$ cat src/rtl/sdram_bist.sv
// Built-in self-test for the SDRAM system port: pattern fill, read-back, compare.
// Define SDRAM_BIST_ALLMODES_EN to run all four patterns back to back per start.
module sdram_bist #(
  parameter int ADDR_W    = 22,
  parameter int DATA_W    = 16,
  parameter int ERR_W     = 16,
  parameter int TIMEOUT_W = 10
) (
  input  logic              clk,
  input  logic              reset,
  input  logic              start,
  input  logic [1:0]        mode,
  input  logic [ADDR_W-1:0] addr_lo,
  input  logic [ADDR_W-1:0] addr_hi,
  output logic              busy,
  output logic              done,
  output logic              pass,
  output logic              timeout,
  output logic [ERR_W-1:0]  err_count,
  output logic [ADDR_W-1:0] first_err_addr,
  output logic [DATA_W-1:0] first_err_exp,
  output logic [DATA_W-1:0] first_err_got,
  output logic [ADDR_W-1:0] sys_addr,
  output logic [DATA_W-1:0] sys_data_to_sdram,
  output logic              sys_write_rq,
  output logic              sys_read_rq,
  input  logic              sys_write_done,
  input  logic              sys_data_from_sdram_valid,
  input  logic [DATA_W-1:0] sys_data_from_sdram
);

  localparam logic [31:0] LFSR_SEED = 32'hACE1_0001;
  localparam logic [31:0] LFSR_TAPS = 32'h8020_0003;
  localparam logic [TIMEOUT_W-1:0] TMO_LAST = {{(TIMEOUT_W-1){1'b1}}, 1'b0};

  typedef enum logic [2:0] {IDLE, WRITE, WGAP, READ, RGAP, FINISH} state_t;
  state_t state, state_nx;

  logic [1:0]           mode_r;
  logic [ADDR_W-1:0]    lo_r, hi_r, cur;
  logic [31:0]          lfsr;
  logic                 range_ok;
  logic [TIMEOUT_W-1:0] tcnt;
  logic                 wr_ack, rd_ack, tmo, at_end, empty, mismatch, last_pass;
  logic [DATA_W-1:0]    exp_d;
  logic                 busy_d, done_d, wr_rq_d, rd_rq_d;

  function automatic logic [31:0] lfsr_step(input logic [31:0] l);
    return {1'b0, l[31:1]} ^ (l[0] ? LFSR_TAPS : 32'h0);
  endfunction

  function automatic logic [DATA_W-1:0] pattern(input logic [1:0] m, input logic [ADDR_W-1:0] a,
                                                input logic [31:0] l);
    case (m)
      2'd0:    return DATA_W'(a);
      2'd1:    return ~DATA_W'(a);
      2'd2:    return DATA_W'(1) << (a % ADDR_W'(DATA_W));
      default: return l[DATA_W-1:0];
    endcase
  endfunction

  // Acks only count while our registered request is actually visible to the controller.
  always_comb begin
    wr_ack   = (state == WRITE) && sys_write_rq && sys_write_done;
    rd_ack   = (state == READ) && sys_read_rq && sys_data_from_sdram_valid;
    tmo      = (((state == WRITE) && sys_write_rq && !sys_write_done) ||
                ((state == READ) && sys_read_rq && !sys_data_from_sdram_valid)) &&
               (tcnt == TMO_LAST);
    at_end   = (cur == hi_r);
    empty    = (addr_hi < addr_lo);
    exp_d    = pattern(mode_r, cur, lfsr);
    mismatch = rd_ack && (sys_data_from_sdram != exp_d);
`ifdef SDRAM_BIST_ALLMODES_EN
    last_pass = (mode_r == 2'd3);
`else
    last_pass = 1'b1;
`endif
  end

  always_ff @(posedge clk) begin
    if (reset) state <= IDLE;
    else       state <= state_nx;
  end

  always_comb begin
    state_nx = state;
    case (state)
      IDLE:   if (start) state_nx = empty ? FINISH : WRITE;
      WRITE:  if (tmo) state_nx = FINISH; else if (wr_ack) state_nx = WGAP;
      WGAP:   state_nx = at_end ? READ : WRITE;
      READ:   if (tmo) state_nx = FINISH; else if (rd_ack) state_nx = RGAP;
      RGAP:   state_nx = at_end ? (last_pass ? FINISH : WRITE) : READ;
      FINISH: state_nx = IDLE;
      default: state_nx = IDLE;
    endcase
  end

  // Request is cleared in the same edge as the timeout so it drops after exactly the limit.
  always_comb begin
    busy_d  = (state == WRITE) || (state == WGAP) || (state == READ) || (state == RGAP);
    done_d  = (state == FINISH);
    wr_rq_d = (state == WRITE) && !tmo;
    rd_rq_d = (state == READ) && !tmo;
  end

  always_ff @(posedge clk) begin
    if (reset) begin
      busy <= 1'b0; done <= 1'b0; pass <= 1'b0; timeout <= 1'b0;
      err_count <= '0; first_err_addr <= '0; first_err_exp <= '0; first_err_got <= '0;
      sys_addr <= '0; sys_data_to_sdram <= '0; sys_write_rq <= 1'b0; sys_read_rq <= 1'b0;
      mode_r <= '0; lo_r <= '0; hi_r <= '0; cur <= '0; lfsr <= '0; range_ok <= 1'b0; tcnt <= '0;
    end else begin
      busy              <= busy_d;
      done              <= done_d;
      sys_write_rq      <= wr_rq_d;
      sys_read_rq       <= rd_rq_d;
      sys_addr          <= cur;
      sys_data_to_sdram <= exp_d;
      tcnt <= (((state == WRITE) && sys_write_rq) || ((state == READ) && sys_read_rq)) &&
              !wr_ack && !rd_ack ? tcnt + 1'b1 : '0;
      case (state)
        IDLE: if (start) begin
`ifdef SDRAM_BIST_ALLMODES_EN
          mode_r <= 2'd0;
`else
          mode_r <= mode;
`endif
          lo_r <= addr_lo; hi_r <= addr_hi; cur <= addr_lo; lfsr <= LFSR_SEED;
          range_ok <= !empty;
          err_count <= '0; first_err_addr <= '0; first_err_exp <= '0; first_err_got <= '0;
          pass <= 1'b0; timeout <= 1'b0;
        end
        WRITE: begin
          if (wr_ack) lfsr <= lfsr_step(lfsr);
          if (tmo) timeout <= 1'b1;
        end
        WGAP: begin
          if (at_end) begin cur <= lo_r; lfsr <= LFSR_SEED; end
          else cur <= cur + 1'b1;
        end
        READ: begin
          if (rd_ack) lfsr <= lfsr_step(lfsr);
          if (mismatch) begin
            if (err_count != '1) err_count <= err_count + 1'b1;
            if (err_count == '0) begin
              first_err_addr <= cur; first_err_exp <= exp_d; first_err_got <= sys_data_from_sdram;
            end
          end
          if (tmo) timeout <= 1'b1;
        end
        RGAP: begin
          if (!at_end) cur <= cur + 1'b1;
          else if (!last_pass) begin
            mode_r <= mode_r + 2'd1; cur <= lo_r; lfsr <= LFSR_SEED;
          end
        end
        FINISH: pass <= range_ok && (err_count == '0) && !timeout;
        default: ;
      endcase
    end
  end

endmodule
$ cat config.mk
export PLATFORM = asap7
export DESIGN_NAME = sdram_bist
export DESIGN_NICKNAME = d
export VERILOG_FILES = /design/src/rtl/sdram_bist.sv
export SDC_FILE = /design/constraint.sdc
export NUM_CORES = 1
export LEC_CHECK = 0
export ABC_AREA = 0
export BUFFER_PORTS_ARGS = -buffer_cell BUFx2_ASAP7_75t_R
export CORE_MARGIN = 2
export CORE_UTILIZATION = 52
export CORNER = WC
export CTS_CLUSTER_SIZE = 28
export DETAILED_ROUTE_END_ITERATION = 12
export GPL_ROUTABILITY_DRIVEN = 0
export PLACE_DENSITY = 0.86
export SYNTH_ARGS = -nofsm -noshare
export SYNTH_HDL_FRONTEND = slang
export SYNTH_SLANG_ARGS = --single-unit
$ cat constraint.sdc
# times in ps, capacitances in fF
create_clock -name clk -period 920 [get_ports clk]
set_input_delay 46 -clock clk [delete_from_list [all_inputs] [get_ports clk]]
set_output_delay 46 -clock clk [all_outputs]
set_load 1 [all_outputs]
Word-level counts from Yosys, hierarchy flattened:

Cells that the tools add are included.

* logic and storage cells: 132
* RAM bits: 0
* input port bits: 67
* register bits after elaboration: 228
* ROM bits: 0
* memories: 0
* output and inout port bits: 114
* latch bits: 0

* shift operators: 1
* $mul: 0
* muxes and demuxes: 38
* $add $sub $neg: 3
* bitwise operators: 3
* magnitude comparators: 1
* div/mod/pow operators: 0
* reduce and logical (&&, ||, !) cells: 44
* eq/ne operators: 22

Operators by type and width (count)
* $mux 32: 5
* $mux 22: 6
* $pmux 32 s4: 1
* $mux 16: 7
* $pmux 16 s2: 3
* $pmux 22 s3: 1
* $pmux 16 s3: 1
* $pmux 22 s2: 1
* $xor 31x32->32: 1
* $add 22x1->22 const B: 1
* $eq 22x22->1: 1
* $lt 22x22->1: 1
* $mux 3: 7
* $add 16x1->16 const B: 1
* $logic_not 16->1: 1
* $ne 16x16->1: 1
* $ne 16x16->1 const B: 1
* $not 16->16: 1
* $shl 1x4->16 const A: 1
* $pmux 3 s5: 1
* $logic_and 1x1->1: 14
* $ne 2x2->1 const B: 6
* $add 10x1->10 const B: 1
* $eq 10x10->1 const B: 1
* 23 further kinds: 47

Logic depth before layout (Yosys ltp):

Gate-level depths: netlist of run 1.

* depth after elaboration: 8
* gate-level depth with buffers: 13
* gate-level depth less buffers: 9

Worst setup path after synthesis of run 1:

OpenSTA, ideal clock, no wires.

* path type: register to register
* start point: register cur[3]
* end point: register err_count[3]
* setup slack: 210.0 ps
* library setup time: 27.3 ps
* clock period less this slack: 710.0 ps
* arrival time: 682.6 ps
* data required time: 892.7 ps
* path buffers: 2
* stages on the path, launching flop included: 11
* cells stage by stage: DFFHQNx1 > BUFx3 > OR4x1 > OA211x2 > AO222x2 > OR5x1 > OR5x1 > NAND2x1 > AND2x4 > AO32x1 > BUFx3

* word-level cells in the longest chain between the ends: 6
* elaborated cells between the ends (all ways): 7
* classes of those cells: 2 x eq/ne; 1 x shift; 1 x mux; 1 x bitwise; 2 x reduce/logical

RTL lines
* start: declaration: line 40 `logic [ADDR_W-1:0] lo_r, hi_r, cur;`
* start signal: assignment: line 139 `else cur <= cur + 1'b1;`
* start signal: assignment: line 152 `if (!at_end) cur <= cur + 1'b1;`
* $shl 1x4->16 / $not 16->16 (equally long branches): line 57, 56
* $pmux 16 s3 *: line 54 `case (m)`
* $ne 16x16->1 *: line 72 `mismatch = rd_ack && (sys_data_from_sdram != exp_d);`
* $logic_and 1x1->1 *: line 72
* $ne 2x2->1 (no source line) *
* $reduce_and 4->1 (no source line) *
* end signal: assignment: line 144 `if (err_count != '1) err_count <= err_count + 1'b1;`
* end: declaration: line 19 `output logic [ERR_W-1:0] err_count,`

Every way passes the cells marked *; elsewhere a longest branch is shown, timed or not.
A chain may end at the register's enable or synchronous reset.

Worst setup path in the final report of run 1:

* start point: register mode_r[1]
* end point: register first_err_got[0]

* word-level cells in the longest chain between the ends: 6
* elaborated cells between the ends (all ways): 8
* classes of those cells: 4 x eq/ne; 1 x mux; 3 x reduce/logical

RTL lines
* start: declaration: line 39 `logic [1:0] mode_r;`
* start signal: assignment: line 126 `mode_r <= mode;`
* $eq 2x2->1 (tied with other cells): line 54
* $pmux 16 s3 *: line 54
* $ne 16x16->1 *: line 72
* $logic_and 1x1->1 *: line 72
* $ne 2x2->1 (no source line) *
* $reduce_and 4->1 (no source line) *
* end signal: assignment: line 146 `first_err_addr <= cur; first_err_exp <= exp_d; first_err_got <= sys_data_from_sdram;`
* end: declaration: line 22 `output logic [DATA_W-1:0] first_err_got,`

Marked as above.

==> metrics.yaml, run 1 <==
power:
  leakage_nw: 2560
  swShare_pct: 36.5
  power_uw: 924
  internal-power_uw: 584
  pwr-share-seq_pct: 37.9
  p_switching_uw: 337
  p_comb_share_pct: 42.6
  ir_worst_vdd_uv: 1630
  power.density_nw_per_um2: 4550
  p_clk_share_pct: 19.5
logic_synthesis:
  yosys.area_share.adder_pct: 0.292
  synth_top_area_share_pct: 36.9
  syn_avg_cell_area_sq_um: 0.123
  postSynthCellCount: 1465
  ys_seq_area_share_pct: 36.9
  synthXorXnorAreaFrac_pct: 4.45
  synthTopCellsByArea: "DFFHQNx1, BUFx2, INVx1"
  synth_common_cells: "DFFHQNx1, INVx1, BUFx2, NOR2x1, OR3x1"
  synth_simple_gate_area_share_pct: 23.6
  synth_ff_type: "DFFHQNx1"
  syn-cell-area_sq_um: 180
  synth_comb_area_leader: "simple AND/OR/NAND/NOR gates"
  yosys_warnings: 1
  synth_compound_area_share_pct: 23.2
  yosys.area.top_type: "DFFHQNx1"
  synth.most_common_cell: "DFFHQNx1"
  syn_nets: 1532
  yosysUniqueCellTypes: 40
  synthArstFlopShare_pct: 0
  ys_ff_latch: 228
critical_path:
  ff2ff_path_depth: 11
  start_kind: "flip-flop"
  timing.rr.end: "first_err_got[0]$_SDFFE_PP0P_"
  critPathMaxFanout: 40
  reg2reg_from: "mode_r[1]$_SDFFE_PP0P_"
  rrSetupSlack_ps: 57
  end_kind: "flip-flop"
  crit_start: "mode_r[1]$_SDFFE_PP0P_"
  crit_required_ps: 1042
  crit_type: "flip-flop to flip-flop"
  arrival_ps: 985
min_path:
  min-delay-start: "addr_lo[20]"
  whs_path_depth: 4
  worstHoldEndpoint: "cur[20]$_SDFFE_PP0P_"
  hold_path_class: "primary input to flip-flop"
global_route:
  grt_first_pass_wirelength_microns: 6940
  grt.overflow.total: 0
  grt.total_usage_pct: 10.4
  grt_max_degree: 67
  grt_pass1_vias: 12700
final_layout:
  drive_gt1_share_pct: 41.1
  fin_area_sq_um: 203
  areaGrowthSynthToFinish_pct: 12.8
  multi_input_area_sq_um: 92.8
  seq_area_sq_um: 66.5
  diodes: 0
  fill_cells: 1544
  layout.nets: 1739
sta:
  hold_violations: 0
  rsz0062_at_grt: "false"
  post-route-min-period_ps: 863
  fmax_mhz: 1160
  tightest_slew_ps: 262
  finalWorstSetupSlack_ps: 57.0
  final-max-slew-violation-count: 0
  fin_hold_ws_ps: 7.99
  period_share_pct: 93.8
  fin_skew_ps: 13.9
  fin_setup_tns_ps: 0
  slew_headroom_pct: 18.2
  finalSetupViolations: 0
cts:
  clock-root-buffer: "BUFx4"
  cts_sinks: 228
  cts_buffers: 28
  cts_buffer_depth: 3
  cts_hold_buffers: 124
  cts_setup_buffers: 0
  cts_tree: "built"
  cts_max_level: 1
  clock_latency_ps: 149
  clkTransAtPathRegs_ps: 24
placement:
  place_ws_ps: 74.2
  port_buffers: 180
  dpl-instance-area_sq_um: 187
  hpwl_microns: 3380
run:
  maxCapViolCount: 0
floorplan:
  die_w_microns: 22.6
  die-area_sq_um: 511
  die_h_microns: 22.6
  fp.coreArea_sq_um: 340
  io_pins: 181
  initial_core_util_pct: 52.9
  rows: 68
drt:
  drt_iter0_markers: 422
  wl_microns: 4630
  first_pass_iters: 5
  via_count: 14200
  wire_per_inst_microns: 2.54
  postRouteAntennaNets: 0
  drc: 0
  viasPerCell: 7.81
run_status:
  status: "complete, no violations"
-- cell usage in the layout, fill, tap and decap left out, drive strengths merged, types with 5 or more instances in the layout --
cell type / instances
BUF: 378
DFFHQN: 228
INV: 194
NOR2: 93
OR3: 91
NAND2: 82
OA21: 76
AO21: 75
AND2: 66
OA211: 64
AND3: 58
AOI21: 42
XOR2: 31
OR2: 30
OAI21: 21
OR4: 19
XNOR2: 19
OR5: 14
AO32: 14
OAI22: 12
AO221: 12
AND4: 12
OA222: 11
AOI22: 8
AO22: 7
AOI211: 7
OA22: 5
-- per-layer routing --
metal	wire (microns)	global-route usage (%)	share of wire [%]	up-vias
M2	1640	23.8	35	7633
M4	611	3.28	13	146
M3	2250	21.4	49	1139
M7	0	0	0	-
M6	5	0	0.11	0
M1	-	-	-	5311
M5	125	1.81	2.7	2
-- metrics by stage --
step | util [%] | instances
floorplan | - | 1465
global placement | 55.0 | 1647
detailed placement | 55.0 | 1647
CTS | 59.6 | 1816
global route | 59.7 | 1823
finish | 59.7 | 1823
-- registers in the layout, summed over array words and instances, names as in the netlist, 22 cells and up --
signal	count
first_err_addr	22
cur	22
sys_addr	22
hi_r	22
lfsr	32
lo_r	22
-- critical path: stages (launching register included) --
cell	delay [ps]
DFFHQNx2	93
BUFx3	84
NAND2x1	76
INVx1	31
AO222x2	64
OR5x1	75
OR5x1	75
OR5x1	125
NAND2x2	71
BUFx6f	61
AND2x2	42
OA21x2	31
-- cells by family after synthesis --
logic type                 after synthesis
AOI/OAI and AO/OA                      362
xor gates and xnor gates                50
adders and majority gates                4
buffers and inverters                  350
DFF                                    228
and+or+nand+nor                        471
-- power groups by stage --
stage	Combinational, mW	Sequential (mW)	Clock (mW)
CTS	0.388	0.349	0.180
floorplan	0.366	0.335	0
global placement	0.375	0.357	0
detailed placement	0.379	0.357	0
finish	0.393	0.350	0.180
global route	0.409	0.352	0.189
-- how the worst max path moves through the flow --
stage                                      end  slack (ps)
3_3_place_gp     first_err_got[0]$_SDFFE_PP0P_          95
2_1_floorplan        err_count[3]$_SDFFE_PP0P_         210
3_5_place_dp   first_err_addr[18]$_SDFFE_PP0P_          74
6_report         first_err_got[0]$_SDFFE_PP0P_          57
5_1_grt          first_err_got[0]$_SDFFE_PP0P_          39
4_1_cts          first_err_got[0]$_SDFFE_PP0P_          70
-- layout make-up --
type,instances,share of cell area (%)
Clock inverter,2,0.0933
Multi-Input combinational cell,887,45.7
Inverter,192,4.16
Clock buffer,43,3.11
Timing Repair Buffer,335,12.2
Tap cell,136,1.95
Sequential cell,228,32.7
Note: power is estimated with default switching activity, not from simulation.
==> run 2: changes to the inputs <==
MAX_ROUTING_LAYER = M5   (was default)
SKIP_LAST_GASP = 1   (was default)
clock period = 1050 ps   (was 920 ps; I/O delays follow)
==> run 2 against run 1 <==
Effect of this change: via count is 1.1% lower; clock power is 5% higher; clock skew shrank 0.63 ps; utilization rose by 0.23 points; critical path type unchanged; critical endpoint is now err_count[3]$_SDFFE_PP0P_; largest cell class unchanged.
==> metrics.yaml, run 2 (synthesis gave the netlist of run 1 again) <==
run_status:
  status: "complete, no violations"
sta:
  fin_skew_ps: 13.2
  final-max-slew-violation-count: 0
  tightest_slew_ps: 270
  period_share_pct: 92.7
  fmax_mhz: 1030
  fin_hold_ws_ps: 9.40
  post-route-min-period_ps: 974
  hold_violations: 0
  slew_headroom_pct: 15.8
  fin_setup_tns_ps: 0
  finalSetupViolations: 0
  rsz0062_at_grt: "false"
drt:
  viasPerCell: 7.73
  drc: 0
  first_pass_iters: 4
  wire_per_inst_microns: 2.52
  via_count: 14100
  drt_iter0_markers: 482
  postRouteAntennaNets: 0
  wl_microns: 4580
min_path:
  min-delay-start: "addr_lo[10]"
  worstHoldEndpoint: "lo_r[10]$_SDFFE_PP0P_"
  hold_path_class: "primary input to flip-flop"
  whs_path_depth: 4
final_layout:
  final_cell_mix: "BUFx2, DFFHQNx1, INVx1, NOR2x1, OR3x1"
  largest_register_ffs: 32
  final_common_cell: "BUFx2"
  areaGrowthSynthToFinish_pct: 13.2
  fin_util_pct: 59.9
  layout.nets: 1728
  diodes: 0
  largest-register: "lfsr"
  drive_gt1_share_pct: 41.0
floorplan:
  initial_core_util_pct: 52.9
  rows: 68
  io_pins: 181
  fp.coreArea_sq_um: 340
  die_h_microns: 22.6
  die-area_sq_um: 511
  die_w_microns: 22.6
global_route:
  grt.overflow.total: 0
  grt_max_degree: 80
  grt.total_usage_pct: 13.4
  grt_pass1_vias: 12400
  grt_first_pass_wirelength_microns: 6850
run:
  maxCapViolCount: 0
cts:
  cts_max_level: 1
  cts_buffer_depth: 3
  clock_latency_ps: 150
  cts_sinks: 228
  clock-root-buffer: "BUFx4"
  cts_buffers: 29
  clkTransAtPathRegs_ps: 26
  cts_tree: "built"
critical_path:
  arrival_ps: 1096
  crit_required_ps: 1172
  end_kind: "flip-flop"
  ff2ff_path_depth: 10
  reg2reg_from: "mode_r[0]$_SDFFE_PP0P_"
  crit_type: "flip-flop to flip-flop"
  rrSetupSlack_ps: 76
  critPathMaxFanout: 38
  start_kind: "flip-flop"
  timing.rr.end: "err_count[3]$_SDFFE_PP0P_"
power:
  power.density_nw_per_um2: 4110
  p_comb_share_pct: 40.4
  p_switching_uw: 297
  p_clk_share_pct: 22.6
  ir_worst_vdd_uv: 1600
  internal-power_uw: 537
  leakage_nw: 2580
  pwr-share-seq_pct: 37.0
  swShare_pct: 35.5
placement:
  port_buffers: 180
  hpwl_microns: 3310
## run 2: changes by cell type in the layout (fill, tap and decap cells not counted)
cell    before  now
INVx6        1    0
BUFx10       1    9
BUFx5        0    2
BUFx3        3    2
BUFx6f       5    2
INVx3        2    4
BUFx4f       7   10
BUFx2      333  320
## run 2: critical path: stages, from the launching register on
cell and delay, ps:
DFFHQNx1 157, INVx2 90, OR4x1 85, OA211x2 65, OR5x1 67, OR5x1 70, OR5x1 88, BUFx2 98
NAND2x1 113, AND2x4 55, AO32x1 37
## run 2: area by class of cell
class,count,area (sq um)
clock buffers,51,8.08
clock inverters,3,0.219
fillers,1613,136
inverters,192,8.44
multi-input cells,887,92.8
flip-flops and latches,228,66.5
well taps,136,3.97
repair buffers,323,23.8
## run 2: timing repair
action | CTS | global route
setup buffers | 0 | 0
hold endpoints to repair | 107 | 1
hold buffers | 123 | 1
## run 2: worst max path at each step
stage	from	end	slack (ps)
floorplan	cur[3]$_SDFFE_PP0P_	err_count[3]$_SDFFE_PP0P_	340
global placement	mode_r[0]$_SDFFE_PP0P_	err_count[7]$_SDFFE_PP0P_	122
detailed placement	mode_r[0]$_SDFFE_PP0P_	err_count[7]$_SDFFE_PP0P_	108
CTS	mode_r[0]$_SDFFE_PP0P_	err_count[3]$_SDFFE_PP0P_	103
global route	mode_r[0]$_SDFFE_PP0P_	err_count[3]$_SDFFE_PP0P_	56
finish	mode_r[0]$_SDFFE_PP0P_	err_count[3]$_SDFFE_PP0P_	76
## run 2: routing by layer
| metal | part of all wire (%) | track usage, % | wire length [microns] |
|---|---|---|---|
| M2 | 37 | 24.4 | 1670 |
| M3 | 48 | 20.9 | 2200 |
| M4 | 13 | 2.58 | 575 |
| M5 | 2.9 | 1.96 | 133 |
| M6 | 0 | - | 0 |
| M7 | 0 | - | 0 |
## run 2: stage by stage
stage	instance area (sq um)	power (mW)	cells	setup WS, ps
after detailed placement	186	0.642	1642	108
after global routing	204	0.859	1820	56.0
after global placement	186	0.638	1642	122
after floorplan	180	0.615	1465	340
after CTS	204	0.831	1819	103
final	204	0.837	1820	76.5
## run 2: power groups by stage
| stage | clock network [mW] | logic (mW) | registers (mW) |
|---|---|---|---|
| final | 0.189 | 0.338 | 0.310 |
| after global routing | 0.197 | 0.351 | 0.311 |
| after CTS | 0.189 | 0.333 | 0.308 |
| after detailed placement | 0 | 0.326 | 0.316 |
| after global placement | 0 | 0.323 | 0.315 |
| after floorplan | 0 | 0.321 | 0.294 |
==> run 3: changes to the inputs <==
CORE_ASPECT_RATIO = 2   (was default)
==> run 3 against run 2 <==
Effect of this change: via count fell by 6.2%; sequential power barely moved; first-iteration DRC count decreased by 38%; die area rose by 1.8%; register-to-register slack gained 30 ps; clock power shrank 25%; non-clock buffer count down 76; total power is 6.3% lower; sequential share of layout area rose by 1.2 points; worst hold slack worse by 4.4 ps; clock skew fell by 2.7 ps; critical path depth stayed put.
==> metrics.yaml, run 3 (synthesis gave the netlist of run 1 again) <==
final_layout:
  areaGrowthSynthToFinish_pct: 9.37
  largest_register_ffs: 32
  diodes: 0
  fill_cells: 1720
  drive_gt1_share_pct: 37.0
  final_common_cell: "BUFx2"
  largest-register: "lfsr"
  final_cell_mix: "BUFx2, DFFHQNx1, INVx1, NOR2x1, OR3x1"
  layout.nets: 1636
cts:
  cts_sinks: 228
  cts_buffer_depth: 3
  clkTransAtPathRegs_ps: 26
  cts_max_level: 1
  cts_buffers: 13
  cts_tree: "built"
  clock_latency_ps: 115
  clock-root-buffer: "BUFx8"
  cts_setup_buffers: 0
floorplan:
  die_h_microns: 30.3
  die_w_microns: 17.2
  fp.coreArea_sq_um: 339
  rows: 96
  io_pins: 181
  die-area_sq_um: 520
  initial_core_util_pct: 53.1
drt:
  wire_per_inst_microns: 2.44
  wl_microns: 4320
  first_pass_iters: 4
  drt_iter0_markers: 301
  viasPerCell: 7.47
  wl_m2_microns: 1420
  postRouteAntennaNets: 0
  wl_m3_microns: 2300
  drc: 0
  via_count: 13200
  route.m4.wl_microns: 412
sta:
  finalWorstSetupSlack_ps: 106
  final-max-slew-violation-count: 0
  fmax_mhz: 1060
  post-route-min-period_ps: 944
  tightest_slew_ps: 273
  finalSetupViolations: 0
  fin_skew_ps: 10.5
  hold_violations: 0
  rsz0062_at_grt: "false"
  slew_headroom_pct: 14.6
  fin_setup_tns_ps: 0
  period_share_pct: 89.9
run_status:
  status: "complete, no violations"
critical_path:
  crit_required_ps: 1149
  end_kind: "flip-flop"
  start_kind: "flip-flop"
  critPathMaxFanout: 28
  crit_type: "flip-flop to flip-flop"
  arrival_ps: 1043
  rrSetupSlack_ps: 106
power:
  swShare_pct: 37.1
  p_switching_uw: 291
  ir_worst_vdd_uv: 1930
  power_uw: 784
  p_clk_share_pct: 18.1
  leakage_nw: 2460
  power.density_nw_per_um2: 3980
  p_comb_share_pct: 42.6
  internal-power_uw: 491
  pwr-share-seq_pct: 39.3
placement:
  port_buffers: 180
  hpwl_microns: 3300
  place_ws_ps: 139
min_path:
  hold_path_class: "primary input to flip-flop"
run:
  maxCapViolCount: 0
global_route:
  grt_first_pass_wirelength_microns: 6550
  grt_max_degree: 81
  grt.total_usage_pct: 12.4
  grt_pass1_vias: 12300
  grt.overflow.total: 0
-- run 3: repair_timing --
item | in CTS | in global routing
gates resized for setup | 0 | 0
endpoints found under the setup margin | 0 | 0
hold endpoints to repair | 48 | 1
hold buffers | 48 | 1
-- run 3: critical path: stages (launching register included) --
cell	delay, ps
DFFHQNx2	147
INVx1	80
AND4x1	101
AOI221x1	43
OR5x1	71
OR5x1	74
OR5x1	129
NAND2x2	111
BUFx3	93
OR3x1	46
AOI21x1	16
-- run 3: layout make-up --
cell class / instances / area [sq um] / area share [%]
well taps: 192 / 5.60 / 2.84
multi-input cells: 887 / 92.8 / 47.1
flip-flops and latches: 228 / 66.5 / 33.8
clock buffers: 16 / 4.32 / 2.19
clock inverters: 5 / 0.977 / 0.496
inverters: 192 / 8.46 / 4.30
repair buffers: 247 / 18.2 / 9.25
-- run 3: worst paths after layout --
path / start / to / cells past startpoint
hold / removal: sys_data_from_sdram[0] / first_err_got[0]$_SDFFE_PP0P_ / 3
setup reg to reg: mode_r[1]$_SDFFE_PP0P_ / first_err_exp[5]$_SDFFE_PP0P_ / 10
hold reg to reg: lfsr[16]$_SDFFE_PP0P_ / lfsr[16]$_SDFFE_PP0P_ / 1
setup / recovery: mode_r[1]$_SDFFE_PP0P_ / first_err_exp[5]$_SDFFE_PP0P_ / 10
-- run 3: per-layer routing --
layer / part of all wire, % / up-vias / GRT usage (%)
M6: 0 / 0 / -
M1: - / 5096 / -
M4: 9.5 / 149 / 2.23
M5: 4.1 / 0 / 2.67
M3: 53 / 906 / 22.0
M7: 0 / - / -
M2: 33 / 7055 / 18.9
-- run 3: metrics by stage --
stage          cell area [sq um]  util [%]  cells  hold slack (ps)
3_3_place_gp                 188      55.5   1697             83.9
2_1_floorplan                180         -   1465             81.2
5_1_grt                      197      58.1   1767             2.44
6_report                     197      58.1   1767             4.98
4_1_cts                      197      58.1   1766            0.111
3_5_place_dp                 188      55.5   1697             84.3
-- run 3: power groups by stage --
stage | clock, mW | combinational [mW] | sequential (mW)
after detailed placement | 0 | 0.327 | 0.315
after CTS | 0.142 | 0.331 | 0.308
after global placement | 0 | 0.324 | 0.314
final | 0.142 | 0.334 | 0.308
after global routing | 0.148 | 0.347 | 0.310
after floorplan | 0 | 0.321 | 0.294
